File: config.mk
export PLATFORM = asap7
export DESIGN_NAME = crossbar_route_ctl_flat
export DESIGN_NICKNAME = d
export VERILOG_FILES = /design/src/rtl/crossbar_route_ctl_if.sv /design/src/rtl/crossbar_route_ctl.sv /design/src/flat_wrapper.sv
export SDC_FILE = /design/constraint.sdc
export NUM_CORES = 1
export LEC_CHECK = 0
export BUFFER_PORTS_ARGS = -buffer_cell BUFx3_ASAP7_75t_R
export CORE_UTILIZATION = 55
export CORNER = TC
export CTS_BUF_LIST = BUFx16f_ASAP7_75t_R
export CTS_CLUSTER_DIAMETER = 20
export DETAILED_ROUTE_END_ITERATION = 8
export PLACE_DENSITY = 0.79
export SYNTH_ARGS = -nofsm -noshare
export SYNTH_HDL_FRONTEND = slang
export SYNTH_SLANG_ARGS = --single-unit
File: constraint.sdc
# times in ps, capacitances in fF
create_clock -name clk_in -period 260 [get_ports clk_in]
set_input_delay 52 -clock clk_in [delete_from_list [all_inputs] [get_ports clk_in]]
set_output_delay 52 -clock clk_in [all_outputs]
set_load 0.5 [all_outputs]
File: src/rtl/crossbar_route_ctl_if.sv
// ----------------------------------------------------------------------------
// crossbar_route_ctl_if
//   Bundles the configuration handshake, the frame-control inputs and the
//   crossbar-facing outputs of crossbar_route_ctl.
//
//   Handshake: a route map (or rotate request) is transferred on a rising
//   clock edge where cfg_ready_out=1 and cfg_valid_in=1 (or rot_req_in=1).
//   cfg_ready_out does not depend on cfg_valid_in; the controller raises it
//   only while idle. A map that fails the permutation check is consumed
//   (cfg_err_out pulses on the next cycle) rather than held off.
//
//   modport slave  : used by the controller
//   modport master : used by the host / frame sequencer side
// ----------------------------------------------------------------------------
interface crossbar_route_ctl_if;
  logic       cfg_valid_in;
  logic       cfg_ready_out;
  logic [7:0] cfg_map_in;
  logic       rot_req_in;
  logic       abort_in;
  logic       frame_sync_in;
  logic [1:0] xbar_selectors_a_out;
  logic [1:0] xbar_selectors_b_out;
  logic [1:0] xbar_selectors_c_out;
  logic [1:0] xbar_selectors_d_out;
  logic       xbar_blank_out;
  logic       pending_out;
  logic       cfg_err_out;

  modport slave (
    input  cfg_valid_in, cfg_map_in, rot_req_in, abort_in, frame_sync_in,
    output cfg_ready_out, xbar_selectors_a_out, xbar_selectors_b_out,
           xbar_selectors_c_out, xbar_selectors_d_out, xbar_blank_out,
           pending_out, cfg_err_out
  );

  modport master (
    output cfg_valid_in, cfg_map_in, rot_req_in, abort_in, frame_sync_in,
    input  cfg_ready_out, xbar_selectors_a_out, xbar_selectors_b_out,
           xbar_selectors_c_out, xbar_selectors_d_out, xbar_blank_out,
           pending_out, cfg_err_out
  );
endinterface

File: src/rtl/crossbar_route_ctl.sv
// ----------------------------------------------------------------------------
// crossbar_route_ctl
//   Owns the four 2-bit source selectors of a 4x4 crossbar output mux.
//   New route maps (or a rotation of the live map) are held in a shadow
//   register and committed to the live selectors only on a frame boundary;
//   the datapath is then blanked for SETTLE_CYCLES cycles.
//
// Ports
//   clk_in         : clock, rising edge
//   rst_n_in       : asynchronous active-low reset, synchronous release
//   bus            : crossbar_route_ctl_if.slave (config handshake, frame
//                    control, live selectors, blank/pending/error status)
//   state_dbg_out  : current FSM state (0 IDLE, 1 PENDING, 2 BLANK)
//
// Map layout: [1:0]=a, [3:2]=b, [5:4]=c, [7:6]=d.
// ----------------------------------------------------------------------------
module crossbar_route_ctl #(
  parameter int unsigned SETTLE_CYCLES = 2,
  parameter bit          REQUIRE_PERM  = 1'b1
) (
  input  logic                  clk_in,
  input  logic                  rst_n_in,
  crossbar_route_ctl_if.slave   bus,
  output logic [1:0]            state_dbg_out
);

  typedef enum logic [1:0] {
    ST_IDLE    = 2'd0,
    ST_PENDING = 2'd1,
    ST_BLANK   = 2'd2
  } state_e;

  localparam logic [7:0] IDENTITY_MAP = 8'b11_10_01_00;
  // Guarded so SETTLE_CYCLES=0 does not produce an out-of-range load value.
  localparam logic [3:0] SETTLE_LOAD  =
    (SETTLE_CYCLES == 0) ? 4'd0 : 4'(SETTLE_CYCLES - 1);

  state_e     state_q, state_d;
  logic [7:0] live_q,   live_d;
  logic [7:0] shadow_q, shadow_d;
  logic [3:0] cnt_q,    cnt_d;
  logic       err_q,    err_d;

  logic       map_legal;
  logic [7:0] rot_map;

  // A map is legal when no two outputs pick the same input (or always, when
  // fan-out is allowed).
  always_comb begin
    map_legal = 1'b1;
    if (REQUIRE_PERM) begin
      for (int i = 0; i < 4; i++) begin
        for (int j = i + 1; j < 4; j++) begin
          if (bus.cfg_map_in[2*i +: 2] == bus.cfg_map_in[2*j +: 2]) begin
            map_legal = 1'b0;
          end
        end
      end
    end
  end

  // new a = old b, b = c, c = d, d = a
  assign rot_map = {live_q[1:0], live_q[7:6], live_q[5:4], live_q[3:2]};

  // State and datapath registers.
  always_ff @(posedge clk_in or negedge rst_n_in) begin
    if (!rst_n_in) begin
      state_q  <= ST_IDLE;
      live_q   <= IDENTITY_MAP;
      shadow_q <= IDENTITY_MAP;
      cnt_q    <= 4'd0;
      err_q    <= 1'b0;
    end else begin
      state_q  <= state_d;
      live_q   <= live_d;
      shadow_q <= shadow_d;
      cnt_q    <= cnt_d;
      err_q    <= err_d;
    end
  end

  // Next-state logic.
  always_comb begin
    state_d  = state_q;
    live_d   = live_q;
    shadow_d = shadow_q;
    cnt_d    = cnt_q;
    err_d    = 1'b0;
    unique case (state_q)
      ST_IDLE: begin
        // cfg beats rotate; frame_sync has no effect here.
        if (bus.cfg_valid_in) begin
          if (map_legal) begin
            shadow_d = bus.cfg_map_in;
            state_d  = ST_PENDING;
          end else begin
            err_d = 1'b1;
          end
        end else if (bus.rot_req_in) begin
          shadow_d = rot_map;
          state_d  = ST_PENDING;
        end
      end
      ST_PENDING: begin
        // abort beats frame_sync; the shadow is simply left stale.
        if (bus.abort_in) begin
          state_d = ST_IDLE;
        end else if (bus.frame_sync_in) begin
          live_d = shadow_q;
          cnt_d  = SETTLE_LOAD;
          state_d = (SETTLE_CYCLES == 0) ? ST_IDLE : ST_BLANK;
        end
      end
      ST_BLANK: begin
        if (cnt_q == 4'd0) begin
          state_d = ST_IDLE;
        end else begin
          cnt_d = cnt_q - 4'd1;
        end
      end
      default: begin
        state_d = ST_IDLE;
      end
    endcase
  end

  // Outputs: all derived from registers, so selectors update together.
  always_comb begin
    bus.cfg_ready_out        = (state_q == ST_IDLE);
    bus.pending_out          = (state_q == ST_PENDING);
    bus.xbar_blank_out       = (state_q == ST_BLANK);
    bus.cfg_err_out          = err_q;
    bus.xbar_selectors_a_out = live_q[1:0];
    bus.xbar_selectors_b_out = live_q[3:2];
    bus.xbar_selectors_c_out = live_q[5:4];
    bus.xbar_selectors_d_out = live_q[7:6];
    state_dbg_out            = state_q;
  end

endmodule

File: src/flat_wrapper.sv
// flat-port wrapper written by rule: the top's interface ports become plain ports
module crossbar_route_ctl_flat 
#(
  parameter int unsigned SETTLE_CYCLES = 2,
  parameter bit          REQUIRE_PERM  = 1'b1
)
  (clk_in, rst_n_in, state_dbg_out, bus_cfg_valid_in, bus_cfg_map_in, bus_rot_req_in, bus_abort_in, bus_frame_sync_in, bus_cfg_ready_out, bus_xbar_selectors_a_out, bus_xbar_selectors_b_out, bus_xbar_selectors_c_out, bus_xbar_selectors_d_out, bus_xbar_blank_out, bus_pending_out, bus_cfg_err_out);
  crossbar_route_ctl_if bus_i ();
  input  logic clk_in;
  input  logic rst_n_in;
  output logic [1:0] state_dbg_out;
  input wire logic [$bits(bus_i.cfg_valid_in)-1:0] bus_cfg_valid_in;
  input wire logic [$bits(bus_i.cfg_map_in)-1:0] bus_cfg_map_in;
  input wire logic [$bits(bus_i.rot_req_in)-1:0] bus_rot_req_in;
  input wire logic [$bits(bus_i.abort_in)-1:0] bus_abort_in;
  input wire logic [$bits(bus_i.frame_sync_in)-1:0] bus_frame_sync_in;
  output wire logic [$bits(bus_i.cfg_ready_out)-1:0] bus_cfg_ready_out;
  output wire logic [$bits(bus_i.xbar_selectors_a_out)-1:0] bus_xbar_selectors_a_out;
  output wire logic [$bits(bus_i.xbar_selectors_b_out)-1:0] bus_xbar_selectors_b_out;
  output wire logic [$bits(bus_i.xbar_selectors_c_out)-1:0] bus_xbar_selectors_c_out;
  output wire logic [$bits(bus_i.xbar_selectors_d_out)-1:0] bus_xbar_selectors_d_out;
  output wire logic [$bits(bus_i.xbar_blank_out)-1:0] bus_xbar_blank_out;
  output wire logic [$bits(bus_i.pending_out)-1:0] bus_pending_out;
  output wire logic [$bits(bus_i.cfg_err_out)-1:0] bus_cfg_err_out;
  assign bus_i.cfg_valid_in = bus_cfg_valid_in;
  assign bus_i.cfg_map_in = bus_cfg_map_in;
  assign bus_i.rot_req_in = bus_rot_req_in;
  assign bus_i.abort_in = bus_abort_in;
  assign bus_i.frame_sync_in = bus_frame_sync_in;
  assign bus_cfg_ready_out = bus_i.cfg_ready_out;
  assign bus_xbar_selectors_a_out = bus_i.xbar_selectors_a_out;
  assign bus_xbar_selectors_b_out = bus_i.xbar_selectors_b_out;
  assign bus_xbar_selectors_c_out = bus_i.xbar_selectors_c_out;
  assign bus_xbar_selectors_d_out = bus_i.xbar_selectors_d_out;
  assign bus_xbar_blank_out = bus_i.xbar_blank_out;
  assign bus_pending_out = bus_i.pending_out;
  assign bus_cfg_err_out = bus_i.cfg_err_out;
  crossbar_route_ctl #(.SETTLE_CYCLES(SETTLE_CYCLES), .REQUIRE_PERM(REQUIRE_PERM)) u_core (.clk_in(clk_in), .rst_n_in(rst_n_in), .bus(bus_i), .state_dbg_out(state_dbg_out));
endmodule
==> After elaboration in Yosys (flattened, before gate mapping) <==
Index checks and enable logic that the tools add are counted.
{ "classes": {"bitwise": 1, "n_addsub": 1, "reduce_logical": 8, "muxes": 23, "n_eq_ne": 16} }
{ "op_table": {"columns": ["cell", "count"], "rows": [
  ["8-bit two-way mux", 3],
  ["2-bit equality test", 6],
  ["2-bit two-way mux", 6],
  ["4-bit two-way mux", 3],
  ["1-bit two-way mux", 9],
  ["4-bit one-hot mux with 2 select lines", 1],
  ["4-bit AND reduction", 2],
  ["2-bit inequality test, second input constant", 3],
  ["3-bit inequality test, second input constant", 2],
  ["2-bit one-hot mux with 3 select lines", 1],
  ["3-bit AND reduction", 2],
  ["4-bit logical NOT", 1],
  ["2-bit by 1-bit inequality test with 1-bit output, second input constant", 2],
  ["2-bit nonzero test", 2],
  ["4-bit by 1-bit subtractor with 4-bit output, second input constant", 1],
  ["3-bit by 2-bit inequality test with 1-bit output, second input constant", 1],
  ["2-bit by 1-bit equality test with 1-bit output, second input constant", 1],
  ["2-bit equality test, second input constant", 1],
  ["2-bit logical NOT", 1],
  ["1-bit inverter", 1]
]} }
{ "totals": {"regBits": 23, "out_inout_bits": 14, "word_cells": 54, "input_bits": 14} }

==> Logic depth before layout (Yosys ltp) <==
Gate-level depths: netlist of the first run.
{ "depth": {"ltp_word": 10, "depth_mapped": 6} }

==> Worst setup path after synthesis of the first run <==
No wires, ideal clock.
{ "synth_timing": {"path_type": "register to register", "startpoint": "register u_core.state_q[0], in the netlist u_core.state_dbg_out[0]", "endpoint": "register u_core.live_q[0]", "arrival_ps": 223.3, "setup_time_ps": 18.8, "stages_incl_launch_ff": 6, "path_slack_ps": 17.8, "path_cell_list": "DFFASRHQNx1 INVx2 AND4x1 BUFx2 BUFx2 OA21x2"} }
{ "synth_via": {"elab_chain_cells": 2} }
{ "synth_lines": {"columns": ["element", "line", "rtl"], "rows": [
  ["start, declared", "crossbar_route_ctl.sv:38", "state_e state_q, state_d;"],
  ["start signal, assigned", "crossbar_route_ctl.sv:74", "state_q <= state_d;"],
  ["2-bit by 1-bit equality test with 1-bit output", "crossbar_route_ctl.sv:89", "unique case (state_q)"],
  ["3-bit AND reduction (no line)", null, null],
  ["end signal, assigned", "crossbar_route_ctl.sv:75", "live_q <= live_d;"],
  ["end, declared", "crossbar_route_ctl.sv:39", "logic [7:0] live_q, live_d;"]
]} }
Every way passes these cells.
A chain may end at the register's enable or synchronous reset.

==> Worst setup path in the final report of the first run <==
{ "layout_timing": {"startpoint": "register u_core.state_q[1], in the netlist u_core.state_dbg_out[1]", "endpoint": "output bus_xbar_blank_out"} }
{ "layout_via": {"elab_chain_cells": 1} }
{ "layout_lines": {"columns": ["element", "line", "rtl"], "rows": [
  ["2-bit equality test", "crossbar_route_ctl.sv:131", "bus.xbar_blank_out = (state_q == ST_BLANK);"],
  ["end, declared", "flat_wrapper.sv:22", "output wire logic [$bits(bus_i.xbar_blank_out)-1:0] bus_xbar_blank_out;"]
]} }
Every way passes these cells.

==> flow_metrics.py, run 1 <==
metrics = {
    "outcome": {
        "outcome": "finished clean",
    },
    "timing": {
        "max_slew_margin_pct": 68.4,
        "rsz0062_at_grt": "false",
        "worst_pin_slew_ps": 101,
        "period_minus_slack_ps": 250,
        "fin_skew_ps": 1.48,
        "hold_viol": 0,
        "period_share_pct": 96.3,
        "setup_violations": 0,
        "fin_setup_tns_ps": 0,
        "timing.fmax_ghz": 4.00,
        "setup_ws_ps": 9.70,
        "maxSlewViolCount": 0,
    },
    "floorplan": {
        "die_h_um": 8.65,
        "io_pins": 28,
        "num_rows": 24,
        "initial_core_util_pct": 56.9,
        "coreArea_um2": 42.7,
        "die-area_um2": 74.8,
        "die_w_um": 8.65,
    },
    "drt": {
        "wl_um": 480,
        "drc": 0,
        "first_pass_iters": 2,
        "vias": 1838,
        "antenna_left": 0,
        "viasPerCell": 6.71,
        "first_iter_violations": 49,
        "post_drt_wl_per_cell_um": 1.75,
    },
    "clock_tree": {
        "cts-buffers-inserted": 3,
        "cts_setup_buffers": 0,
        "cts_buffer_depth": 2,
        "cts_hold_buf": 0,
        "cts-root-buf": "BUFx16f",
        "clock_latency_ps": 36,
        "htree_levels": 1,
        "clk_pin_slew_ps": 11,
        "cts_tree": "built",
        "clock_sinks": 23,
    },
    "layout": {
        "layout.area.seq_um2": 8.72,
        "multi_input_area_um2": 13.5,
        "diodes": 0,
        "fillers": 233,
        "layout-drive-gt1-share_pct": 40.3,
        "area_growth_pct": 22.4,
        "final_nets": 241,
    },
    "synth": {
        "yosysTopAreaCell": "DFFASRHQNx1",
        "ys_types": 29,
        "synth_most_common_cell": "DFFASRHQNx1",
        "avgSynthCellArea_um2": 0.140,
        "yosysWarningCount": 1,
        "yosys.area.top_type_share_pct": 35.9,
        "ys_seq_elements": 23,
        "syn_inst": 174,
        "synth_common_cells": "23 x DFFASRHQNx1, 19 x NAND2x1, 18 x AND2x2, 16 x INVx1",
        "synth.area.top_cells": "DFFASRHQNx1 36%, NAND2x1 6.8%, AOI221x1 6.7%, AND2x2 6.5%, XNOR2x2 5.3%",
        "ys_seq_area_share_pct": 35.9,
        "ys_async_sr_fraction_pct": 100,
        "synth_ff_type": "DFFASRHQNx1",
        "netlist_area_um2": 24.3,
    },
    "power": {
        "pwr-share-comb_pct": 50.1,
        "worst_ir_drop_vdd_mv": 5.38,
        "p_int_uw": 439,
        "seq_power_share_pct": 32.5,
        "power.share.clock_pct": 17.4,
        "powerDensity_nw_per_um2": 22900,
        "switching_power_uw": 243,
        "p_leak_uw": 0.0205,
        "sw_frac_of_total_pct": 35.6,
    },
    "critical_path": {
        "crit_path_max_fanout": 5,
        "r2r_slack_ps": 24,
        "crit_buf_inv": 4,
        "worstSetupPathType": "register to output port",
        "start_kind": "register",
        "r2r_cells": 4,
        "cp.arrival_ps": 198,
        "slowest_delay_ps": 61,
        "crit_slowest_cell": "DFFASRHQNx1",
        "critPathTopFamily": "buffers and inverters",
        "crit_chain": "BUFx3, INVx2, NAND2x1, INVx2, BUFx3",
        "r2r_end": "u_core.shadow_q[2]$_DFFE_PN1P_",
        "endpoint_kind": "output port",
        "cp.required_ps": 208,
        "reg2reg_from": "u_core.state_dbg_out[1]$_DFFE_PN0P_",
    },
    "global_routing": {
        "grt_pass1_vias": 1710,
        "grt_max_degree": 24,
        "overflow": 0,
        "grt_pass1_wl_um": 796,
        "grt_use_total_pct": 8.16,
    },
    "placement": {
        "routabilityCongestion": 0.541,
        "placement.io_buffers": 27,
        "hpwl_um": 371,
        "dp_slack_ps": 8.91,
    },
    "hold_path": {
        "hold_class": "primary input to async pin",
    },
    "job": {
        "drv_cap": 0,
    },
}
## timing repair
item | in CTS | in global routing
setup endpoints to repair | 0 | 1
hold endpoints to repair | 0 | 0
resized for setup | 0 | 1
## worst reg2reg max path, stage delays in order, from the launching register on
cell	delay, ps
DFFASRHQNx1	61
AND2x2	30
OAI21x1	40
OR5x1	59
OA211x2	40
## power by group through the flow
stage | Sequential (µW) | Clock, µW | Combinational, µW
floorplan | 220 | 0 | 244
global placement | 221 | 0 | 333
detailed placement | 222 | 0 | 340
CTS | 221 | 119 | 342
global route | 224 | 123 | 358
finish | 221 | 119 | 342
## layout by cell type, fill, tap and decap left out, types with 2 or more instances in the layout
| master | n |
|---|---|
| BUFx3 | 37 |
| DFFASRHQNx1 | 23 |
| TIEHIx1 | 23 |
| NAND2x1 | 19 |
| AND2x2 | 18 |
| INVx1 | 16 |
| AND3x1 | 11 |
| AO21x1 | 11 |
| OA21x2 | 11 |
| OA211x2 | 9 |
| XNOR2x2 | 8 |
| AOI221x1 | 8 |
| OR5x1 | 8 |
| XNOR2x1 | 4 |
| INVx2 | 3 |
| BUFx16f | 3 |
| AO22x2 | 2 |
| OR3x1 | 2 |
| OAI21x1 | 2 |
| OR4x1 | 2 |
## registers in the layout, summed over array words and instances, names as in the netlist
signal	count
u_core.live_q	8
u_core.cnt_q	4
u_core.bus.cfg_err_out	1
u_core.shadow_q	8
u_core.state_dbg_out	2
## final cells by class
cell class	instances	area share (%)
clock buffers	3	3.24
clock inverters	1	0.147
inverters	18	2.79
multi-input cells	121	45.5
flip-flops and latches	23	29.3
well taps	48	4.71
tie cells	23	3.38
repair buffers	37	10.9
## through the flow
step	hold slack (ps)	utilization, %	total power [µW]	cells	instance area, µm²
floorplan	25.3	-	464	196	25.3
global placement	62.1	67.3	555	270	28.7
detailed placement	62.5	67.3	561	270	28.7
CTS	23.4	69.6	681	274	29.7
global route	23.1	69.7	705	274	29.7
finish	20.2	69.7	682	274	29.7
## per-layer routing
metal | up-vias | part of all wire [%] | global-route usage (%) | wire (µm)
M1 | 688 | - | - | -
M2 | 1017 | 35 | 18.2 | 170
M3 | 123 | 52 | 17.1 | 250
M4 | 10 | 10 | 2.45 | 50
M5 | 0 | 1.7 | 1.71 | 8
M6 | 0 | 0 | 0 | 0
M7 | - | 0 | 0 | 0
## worst max-delay path by stage
stage,slack (ps),to,start,cells after the start
after global placement,13,u_core.shadow_q[4]$_DFFE_PN0P_,bus_cfg_valid_in,6
after detailed placement,9,u_core.shadow_q[4]$_DFFE_PN0P_,bus_cfg_map_in[7],5
after floorplan,18,u_core.live_q[0]$_DFFE_PN0P_,u_core.state_dbg_out[0]$_DFFE_PN0P_,5
after global routing,5,bus_xbar_blank_out,u_core.state_dbg_out[1]$_DFFE_PN0P_,5
after CTS,3,bus_xbar_blank_out,u_core.state_dbg_out[1]$_DFFE_PN0P_,5
final,10,bus_xbar_blank_out,u_core.state_dbg_out[1]$_DFFE_PN0P_,5
## kinds of logic after synthesis
kind of cell           synth area share, %
flip-flops                            35.9
buffers and inverters                 8.22
XOR/XNOR                              8.16
other                                0.180
AND/OR/NAND/NOR                       23.5
AO/OA/AOI/OAI                         24.1
Note: power is estimated with default switching activity, not from simulation.
==> run 2: changes to the inputs <==
--- a/config.mk
+++ b/config.mk
@@ -6,6 +6,7 @@
 export NUM_CORES = 1
 export LEC_CHECK = 0
 export BUFFER_PORTS_ARGS = -buffer_cell BUFx3_ASAP7_75t_R
+export CORE_ASPECT_RATIO = 1.1
 export CORE_UTILIZATION = 55
 export CORNER = TC
 export CTS_BUF_LIST = BUFx16f_ASAP7_75t_R
==> run 2 against run 1 <==
Clock power barely moved. Sequential share of layout area fell by 0.17 points. Total power rose by 0.31%. Setup slack improved by 1.2 ps. Clock skew fell by 0.058 ps. Critical path depth did not move. Sequential power barely moved. Hold slack improved by 1.6 ps. Critical endpoint unchanged. Largest power group unchanged.
==> flow_metrics.py, run 2 (synthesis results as in run 1) <==
metrics = {
    "timing": {
        "timing.fmax_ghz": 4.01,
        "fin_skew_ps": 1.42,
        "hold_viol": 0,
        "worst_pin_slew_ps": 113,
        "period_share_pct": 95.8,
        "hold_slack_ps": 21.8,
        "setup_violations": 0,
        "rsz0062_at_grt": "false",
        "period_minus_slack_ps": 249,
        "fin_setup_tns_ps": 0,
        "max_slew_margin_pct": 64.7,
        "maxSlewViolCount": 0,
    },
    "layout": {
        "layout_commonest_cell": "BUFx3",
        "final_nets": 241,
        "final_cell_mix": "35 x BUFx3, 23 x DFFASRHQNx1, 23 x TIEHIx1",
        "largestRegisters": "u_core.live_q x8, u_core.shadow_q x8, u_core.cnt_q x4",
        "fillers": 232,
        "layout-drive-gt1-share_pct": 40.3,
        "layout.cells.non_filler": 276,
        "area_growth_pct": 23.1,
        "diodes": 0,
    },
    "floorplan": {
        "die-area_um2": 74.8,
        "num_rows": 25,
        "coreArea_um2": 42.3,
        "die_h_um": 8.97,
        "initial_core_util_pct": 57.5,
        "io_pins": 28,
        "die_w_um": 8.34,
    },
    "power": {
        "pwr-share-comb_pct": 50.3,
        "p_int_uw": 442,
        "power.share.clock_pct": 17.3,
        "seq_power_share_pct": 32.4,
        "powerDensity_nw_per_um2": 22900,
        "worst_ir_drop_vdd_mv": 6.72,
        "sw_frac_of_total_pct": 35.4,
        "switching_power_uw": 242,
        "p_leak_uw": 0.0207,
    },
    "outcome": {
        "outcome": "finished clean",
    },
    "clock_tree": {
        "htree_levels": 1,
        "clk_pin_slew_ps": 11,
        "clock_sinks": 23,
        "cts_hold_buf": 0,
        "cts_setup_buffers": 0,
        "cts_buffer_depth": 2,
        "cts-root-buf": "BUFx16f",
        "cts-buffers-inserted": 3,
        "cts_tree": "built",
        "clock_latency_ps": 36,
    },
    "critical_path": {
        "crit_path_max_fanout": 5,
        "cp.required_ps": 208,
        "endpoint_kind": "output port",
        "worstSetupPathType": "register to output port",
        "cp.arrival_ps": 197,
        "start_kind": "register",
    },
    "global_routing": {
        "grt_max_degree": 24,
        "grt_use_total_pct": 8.52,
        "grt_pass1_wl_um": 801,
        "grt_pass1_vias": 1723,
        "overflow": 0,
    },
    "drt": {
        "wl_um": 472,
        "drc": 0,
        "first_iter_violations": 68,
        "first_pass_iters": 3,
        "antenna_left": 0,
        "vias": 1786,
        "viasPerCell": 6.47,
        "post_drt_wl_per_cell_um": 1.71,
    },
    "placement": {
        "routabilityCongestion": 0.515,
        "dp_cells": 272,
        "hpwl_um": 371,
        "placement.io_buffers": 27,
    },
    "hold_path": {
        "hold_class": "primary input to async pin",
    },
    "job": {
        "drv_cap": 0,
    },
}
==> run 2: cell count changes in the layout (fill, tap and decap cells not counted) <==
cell,before,now
BUFx3,37,35
BUFx6f,0,2
==> run 2: routing by layer <==
metal | routed length [µm] | GRT usage (%) | share of wire [%] | vias to the layer above
M7 | 0 | 0 | 0 | -
M6 | 0 | 0 | 0 | 0
M5 | 7 | 1.65 | 1.5 | 0
M4 | 49 | 2.77 | 10 | 12
M3 | 249 | 18.3 | 53 | 103
M2 | 165 | 18.5 | 35 | 984
M1 | - | - | - | 687
==> run 2: repair_timing <==
action | 4_1_cts | 5_1_grt
endpoints found under the hold margin | 0 | 0
gates resized for setup | 0 | 1
setup endpoints to repair | 0 | 1
==> run 2: stage by stage <==
step                util [%]  total power [µW]  setup slack [ps]  area (µm²)
floorplan                  -               464              17.8        25.3
global placement        68.3               558              14.8        28.9
detailed placement      68.3               565              9.82        28.9
CTS                     70.7               684              3.70        29.9
global route            70.8               709              3.47        29.9
finish                  70.8               684              10.9        29.9
==> run 2: power groups by stage <==
stage | clock network, µW | logic, µW | registers [µW]
5_1_grt | 123 | 362 | 224
3_5_place_dp | 0 | 343 | 222
6_report | 118 | 344 | 221
3_3_place_gp | 0 | 337 | 221
2_1_floorplan | 0 | 244 | 220
4_1_cts | 119 | 345 | 221
==> run 2: worst paths after layout <==
check / start / endpoint / slack (ps) / cells past startpoint
worst max register to register: u_core.state_dbg_out[1]$_DFFE_PN0P_ / u_core.shadow_q[3]$_DFFE_PN0P_ / 22 / 4
worst min-delay path: rst_n_in / u_core.bus.cfg_err_out$_DFF_PN0_ / 22 / 1
max in group asynchronous: rst_n_in / u_core.live_q[5]$_DFFE_PN1P_ / 190 / 1
worst min register to register: u_core.cnt_q[1]$_DFFE_PN0P_ / u_core.cnt_q[1]$_DFFE_PN0P_ / 63 / 1
min in group clk_in: bus_abort_in / u_core.state_dbg_out[0]$_DFFE_PN0P_ / 57 / 4
worst max-delay path: u_core.state_dbg_out[1]$_DFFE_PN0P_ / bus_xbar_blank_out / 11 / 5
==> run 2: layout make-up <==
| cell class | count | area (µm²) | area share, % |
|---|---|---|---|
| Inverter | 18 | 0.831 | 2.78 |
| Tap cell | 50 | 1.46 | 4.87 |
| Multi-Input combinational cell | 121 | 13.5 | 45.3 |
| Timing Repair Buffer | 37 | 3.35 | 11.2 |
| Clock buffer | 3 | 0.962 | 3.22 |
| Clock inverter | 1 | 0.0437 | 0.146 |
| Sequential cell | 23 | 8.72 | 29.1 |
| Tie cell | 23 | 1.01 | 3.36 |
==> run 2: worst max-delay path, stage by stage (launching register included) <==
cell and delay [ps]:
DFFASRHQNx1 59, BUFx3 26, INVx2 13, NAND2x1 22
INVx2 18, BUFx3 21
==> run 3: changes to the inputs <==
--- a/config.mk
+++ b/config.mk
@@ -5,6 +5,7 @@
 export SDC_FILE = /design/constraint.sdc
 export NUM_CORES = 1
 export LEC_CHECK = 0
+export ABC_AREA = 1
 export BUFFER_PORTS_ARGS = -buffer_cell BUFx3_ASAP7_75t_R
 export CORE_ASPECT_RATIO = 1.1
 export CORE_UTILIZATION = 55
==> run 3 against run 2 <==
Area after synthesis fell by 6.4%. Via count fell by 19%. Cell count fell by 6.5%. Sequential cell count did not move. Clock power rose by 5%. Register-to-register slack improved by 3 ps. Sequential share of layout area rose by 1.6 points. Critical path type is now register to register. Critical endpoint is now u_core.cnt_q[0]$_DFFE_PN0P_. Largest cell class unchanged. Largest power group unchanged.
==> flow_metrics.py, run 3 <==
metrics = {
    "outcome": {
        "outcome": "finished clean",
    },
    "critical_path": {
        "startpoint": "u_core.state_dbg_out[0]$_DFFE_PN0P_",
        "crit_slowest_cell": "DFFASRHQNx1",
        "crit_path_max_fanout": 5,
        "r2r_slack_ps": 25,
        "r2r_end": "u_core.cnt_q[0]$_DFFE_PN0P_",
        "cp.arrival_ps": 255,
        "path_common_cell": "AO21x2",
        "r2r_cells": 7,
        "crit_chain": "INVx4, NOR2x2, INVx3, AO21x2, NAND2x2, OA21x2, AO21x2",
        "reg2reg_from": "u_core.state_dbg_out[0]$_DFFE_PN0P_",
        "endpoint_kind": "register",
        "cp-endpoint": "u_core.cnt_q[0]$_DFFE_PN0P_",
        "worstSetupPathType": "register to register",
        "cp.required_ps": 280,
        "slowest_delay_ps": 76,
        "start_kind": "register",
    },
    "power": {
        "worst_ir_drop_vdd_mv": 4.56,
        "p_leak_uw": 0.0194,
        "pwr-share-comb_pct": 46.1,
        "p_int_uw": 371,
        "powerDensity_nw_per_um2": 21000,
        "seq_power_share_pct": 33.2,
        "power.share.clock_pct": 20.7,
        "switching_power_uw": 226,
        "sw_frac_of_total_pct": 37.8,
    },
    "floorplan": {
        "io_pins": 28,
        "coreArea_um2": 39.5,
        "num_rows": 24,
        "die_h_um": 8.74,
        "die-area_um2": 71.1,
        "die_w_um": 8.13,
        "initial_core_util_pct": 57.5,
    },
    "drt": {
        "antenna_left": 0,
        "first_pass_iters": 2,
        "viasPerCell": 5.60,
        "wl_um": 401,
        "m2_length_um": 139,
        "m3_length_um": 212,
        "drc": 0,
        "vias": 1444,
        "first_iter_violations": 26,
        "route.m4.wl_um": 35,
        "post_drt_wl_per_cell_um": 1.55,
    },
    "layout": {
        "layout.area.seq_um2": 8.72,
        "multi_input_area_um2": 12.1,
        "largestRegisters": "u_core.live_q x8, u_core.shadow_q x8, u_core.cnt_q x4",
        "final_cell_mix": "29 x BUFx3, 25 x INVx1, 23 x DFFASRHQNx1, 23 x TIEHIx1, 18 x NOR2x1",
        "area_growth_pct": 24.6,
        "layout_commonest_cell": "BUFx3",
        "layout-drive-gt1-share_pct": 36.7,
        "final_util_pct": 71.7,
        "final_nets": 225,
        "fillers": 200,
        "diodes": 0,
    },
    "placement": {
        "routabilityCongestion": 0.497,
        "hpwl_um": 313,
        "placement.io_buffers": 27,
        "dp_slack_ps": 1.97,
    },
    "hold_path": {
        "hold_class": "primary input to async pin",
    },
    "clock_tree": {
        "clock_latency_ps": 37,
        "cts_setup_buffers": 0,
        "cts_tree": "built",
        "cts_hold_buf": 0,
        "htree_levels": 1,
        "clock_sinks": 23,
        "cts-root-buf": "BUFx16f",
        "cts_resized": 0,
        "cts_buffer_depth": 2,
        "clk_pin_slew_ps": 12,
        "cts-buffers-inserted": 3,
    },
    "timing": {
        "maxSlewViolCount": 0,
        "period_minus_slack_ps": 235,
        "worst_pin_slew_ps": 81.1,
        "setup_ws_ps": 25.0,
        "fin_setup_tns_ps": 0,
        "setup_violations": 0,
        "rsz0062_at_grt": "false",
        "hold_slack_ps": 20.5,
        "period_share_pct": 90.4,
        "timing.fmax_ghz": 4.25,
        "fin_skew_ps": 1.35,
        "max_slew_margin_pct": 74.7,
        "hold_viol": 0,
    },
    "synth": {
        "synth_most_common_cell": "INVx1",
        "avgSynthCellArea_um2": 0.143,
        "ys_seq_elements": 23,
        "yosysTopAreaCell": "DFFASRHQNx1",
        "syn_inst": 159,
        "synth_ff_type": "DFFASRHQNx1",
        "synth_common_cells": "25 x INVx1, 23 x DFFASRHQNx1, 18 x NOR2x1, 17 x AO21x1, 12 x XOR2x2",
        "yosysWarningCount": 1,
        "ys_types": 25,
        "synth.area.top_cells": "DFFASRHQNx1 38%, XOR2x2 8.5%, NOR2x2 7.1%, NOR2x1 6.9%, AO21x1 6.5%",
        "ys_async_sr_fraction_pct": 100,
        "ys_seq_area_share_pct": 38.3,
        "netlist_area_um2": 22.7,
        "yosys.area.top_type_share_pct": 38.3,
    },
    "global_routing": {
        "grt_pass1_vias": 1443,
        "overflow": 0,
        "grt_max_degree": 24,
        "grt_pass1_wl_um": 674,
        "grt_use_total_pct": 7.58,
    },
    "job": {
        "drv_cap": 0,
    },
}
-- run 3: layer usage --
metal / up-vias / share of wire, % / track usage [%]
M7: - / 0 / 0
M1: 569 / - / -
M4: 17 / 8.7 / 2.60
M3: 79 / 53 / 16.2
M6: 0 / 0 / 0
M5: 0 / 3.2 / 2.44
M2: 779 / 35 / 15.5
-- run 3: worst min-delay path by stage --
stage	to	slack [ps]	cells after the start
floorplan	u_core.live_q[2]$_DFFE_PN1P_	25	0
global placement	u_core.cnt_q[3]$_DFFE_PN0P_	55	1
detailed placement	u_core.cnt_q[2]$_DFFE_PN0P_	56	1
CTS	u_core.cnt_q[0]$_DFFE_PN0P_	23	1
global route	u_core.cnt_q[2]$_DFFE_PN0P_	21	1
finish	u_core.live_q[4]$_DFFE_PN0P_	21	1
-- run 3: cell families (layout without fill, tap and decap cells) --
kind of cell,count (synthesis),count (layout),share of synthesized area [%]
other cells,1,23,0.192
simple gates,55,55,29.5
flops,23,23,38.3
xor+xnor,12,12,8.46
compound gates,34,34,15.3
buf+inv,34,63,8.27
-- run 3: layout make-up --
cell class	count	area share [%]
Sequential cell	23	30.8
Clock inverter	1	0.309
Timing Repair Buffer	30	9.47
Tie cell	23	3.55
Clock buffer	3	3.40
Multi-Input combinational cell	101	42.7
Inverter	29	4.89
Tap cell	48	4.94
-- run 3: stage by stage --
stage | total power (µW) | cells | cell area [µm²]
6_report | 596 | 258 | 28.3
5_1_grt | 619 | 258 | 28.3
4_1_cts | 600 | 258 | 28.3
3_5_place_dp | 475 | 254 | 27.3
3_3_place_gp | 470 | 254 | 27.3
2_1_floorplan | 404 | 181 | 23.7
-- run 3: power by group through the flow --
stage / Combinational [µW] / Clock, µW / Sequential [µW]
after floorplan: 210 / 0 / 194
after global placement: 271 / 0 / 198
after detailed placement: 275 / 0 / 199
after CTS: 277 / 125 / 198
after global routing: 289 / 129 / 201
final: 275 / 124 / 198
-- run 3: worst max-delay path, delay by kind of cell, from the launching register on --
kind | cells | cell delay (ps)
AO/OA/AOI/OAI | 3 | 79
flip-flops | 1 | 76
AND/OR/NAND/NOR | 2 | 36
buffers and inverters | 2 | 25
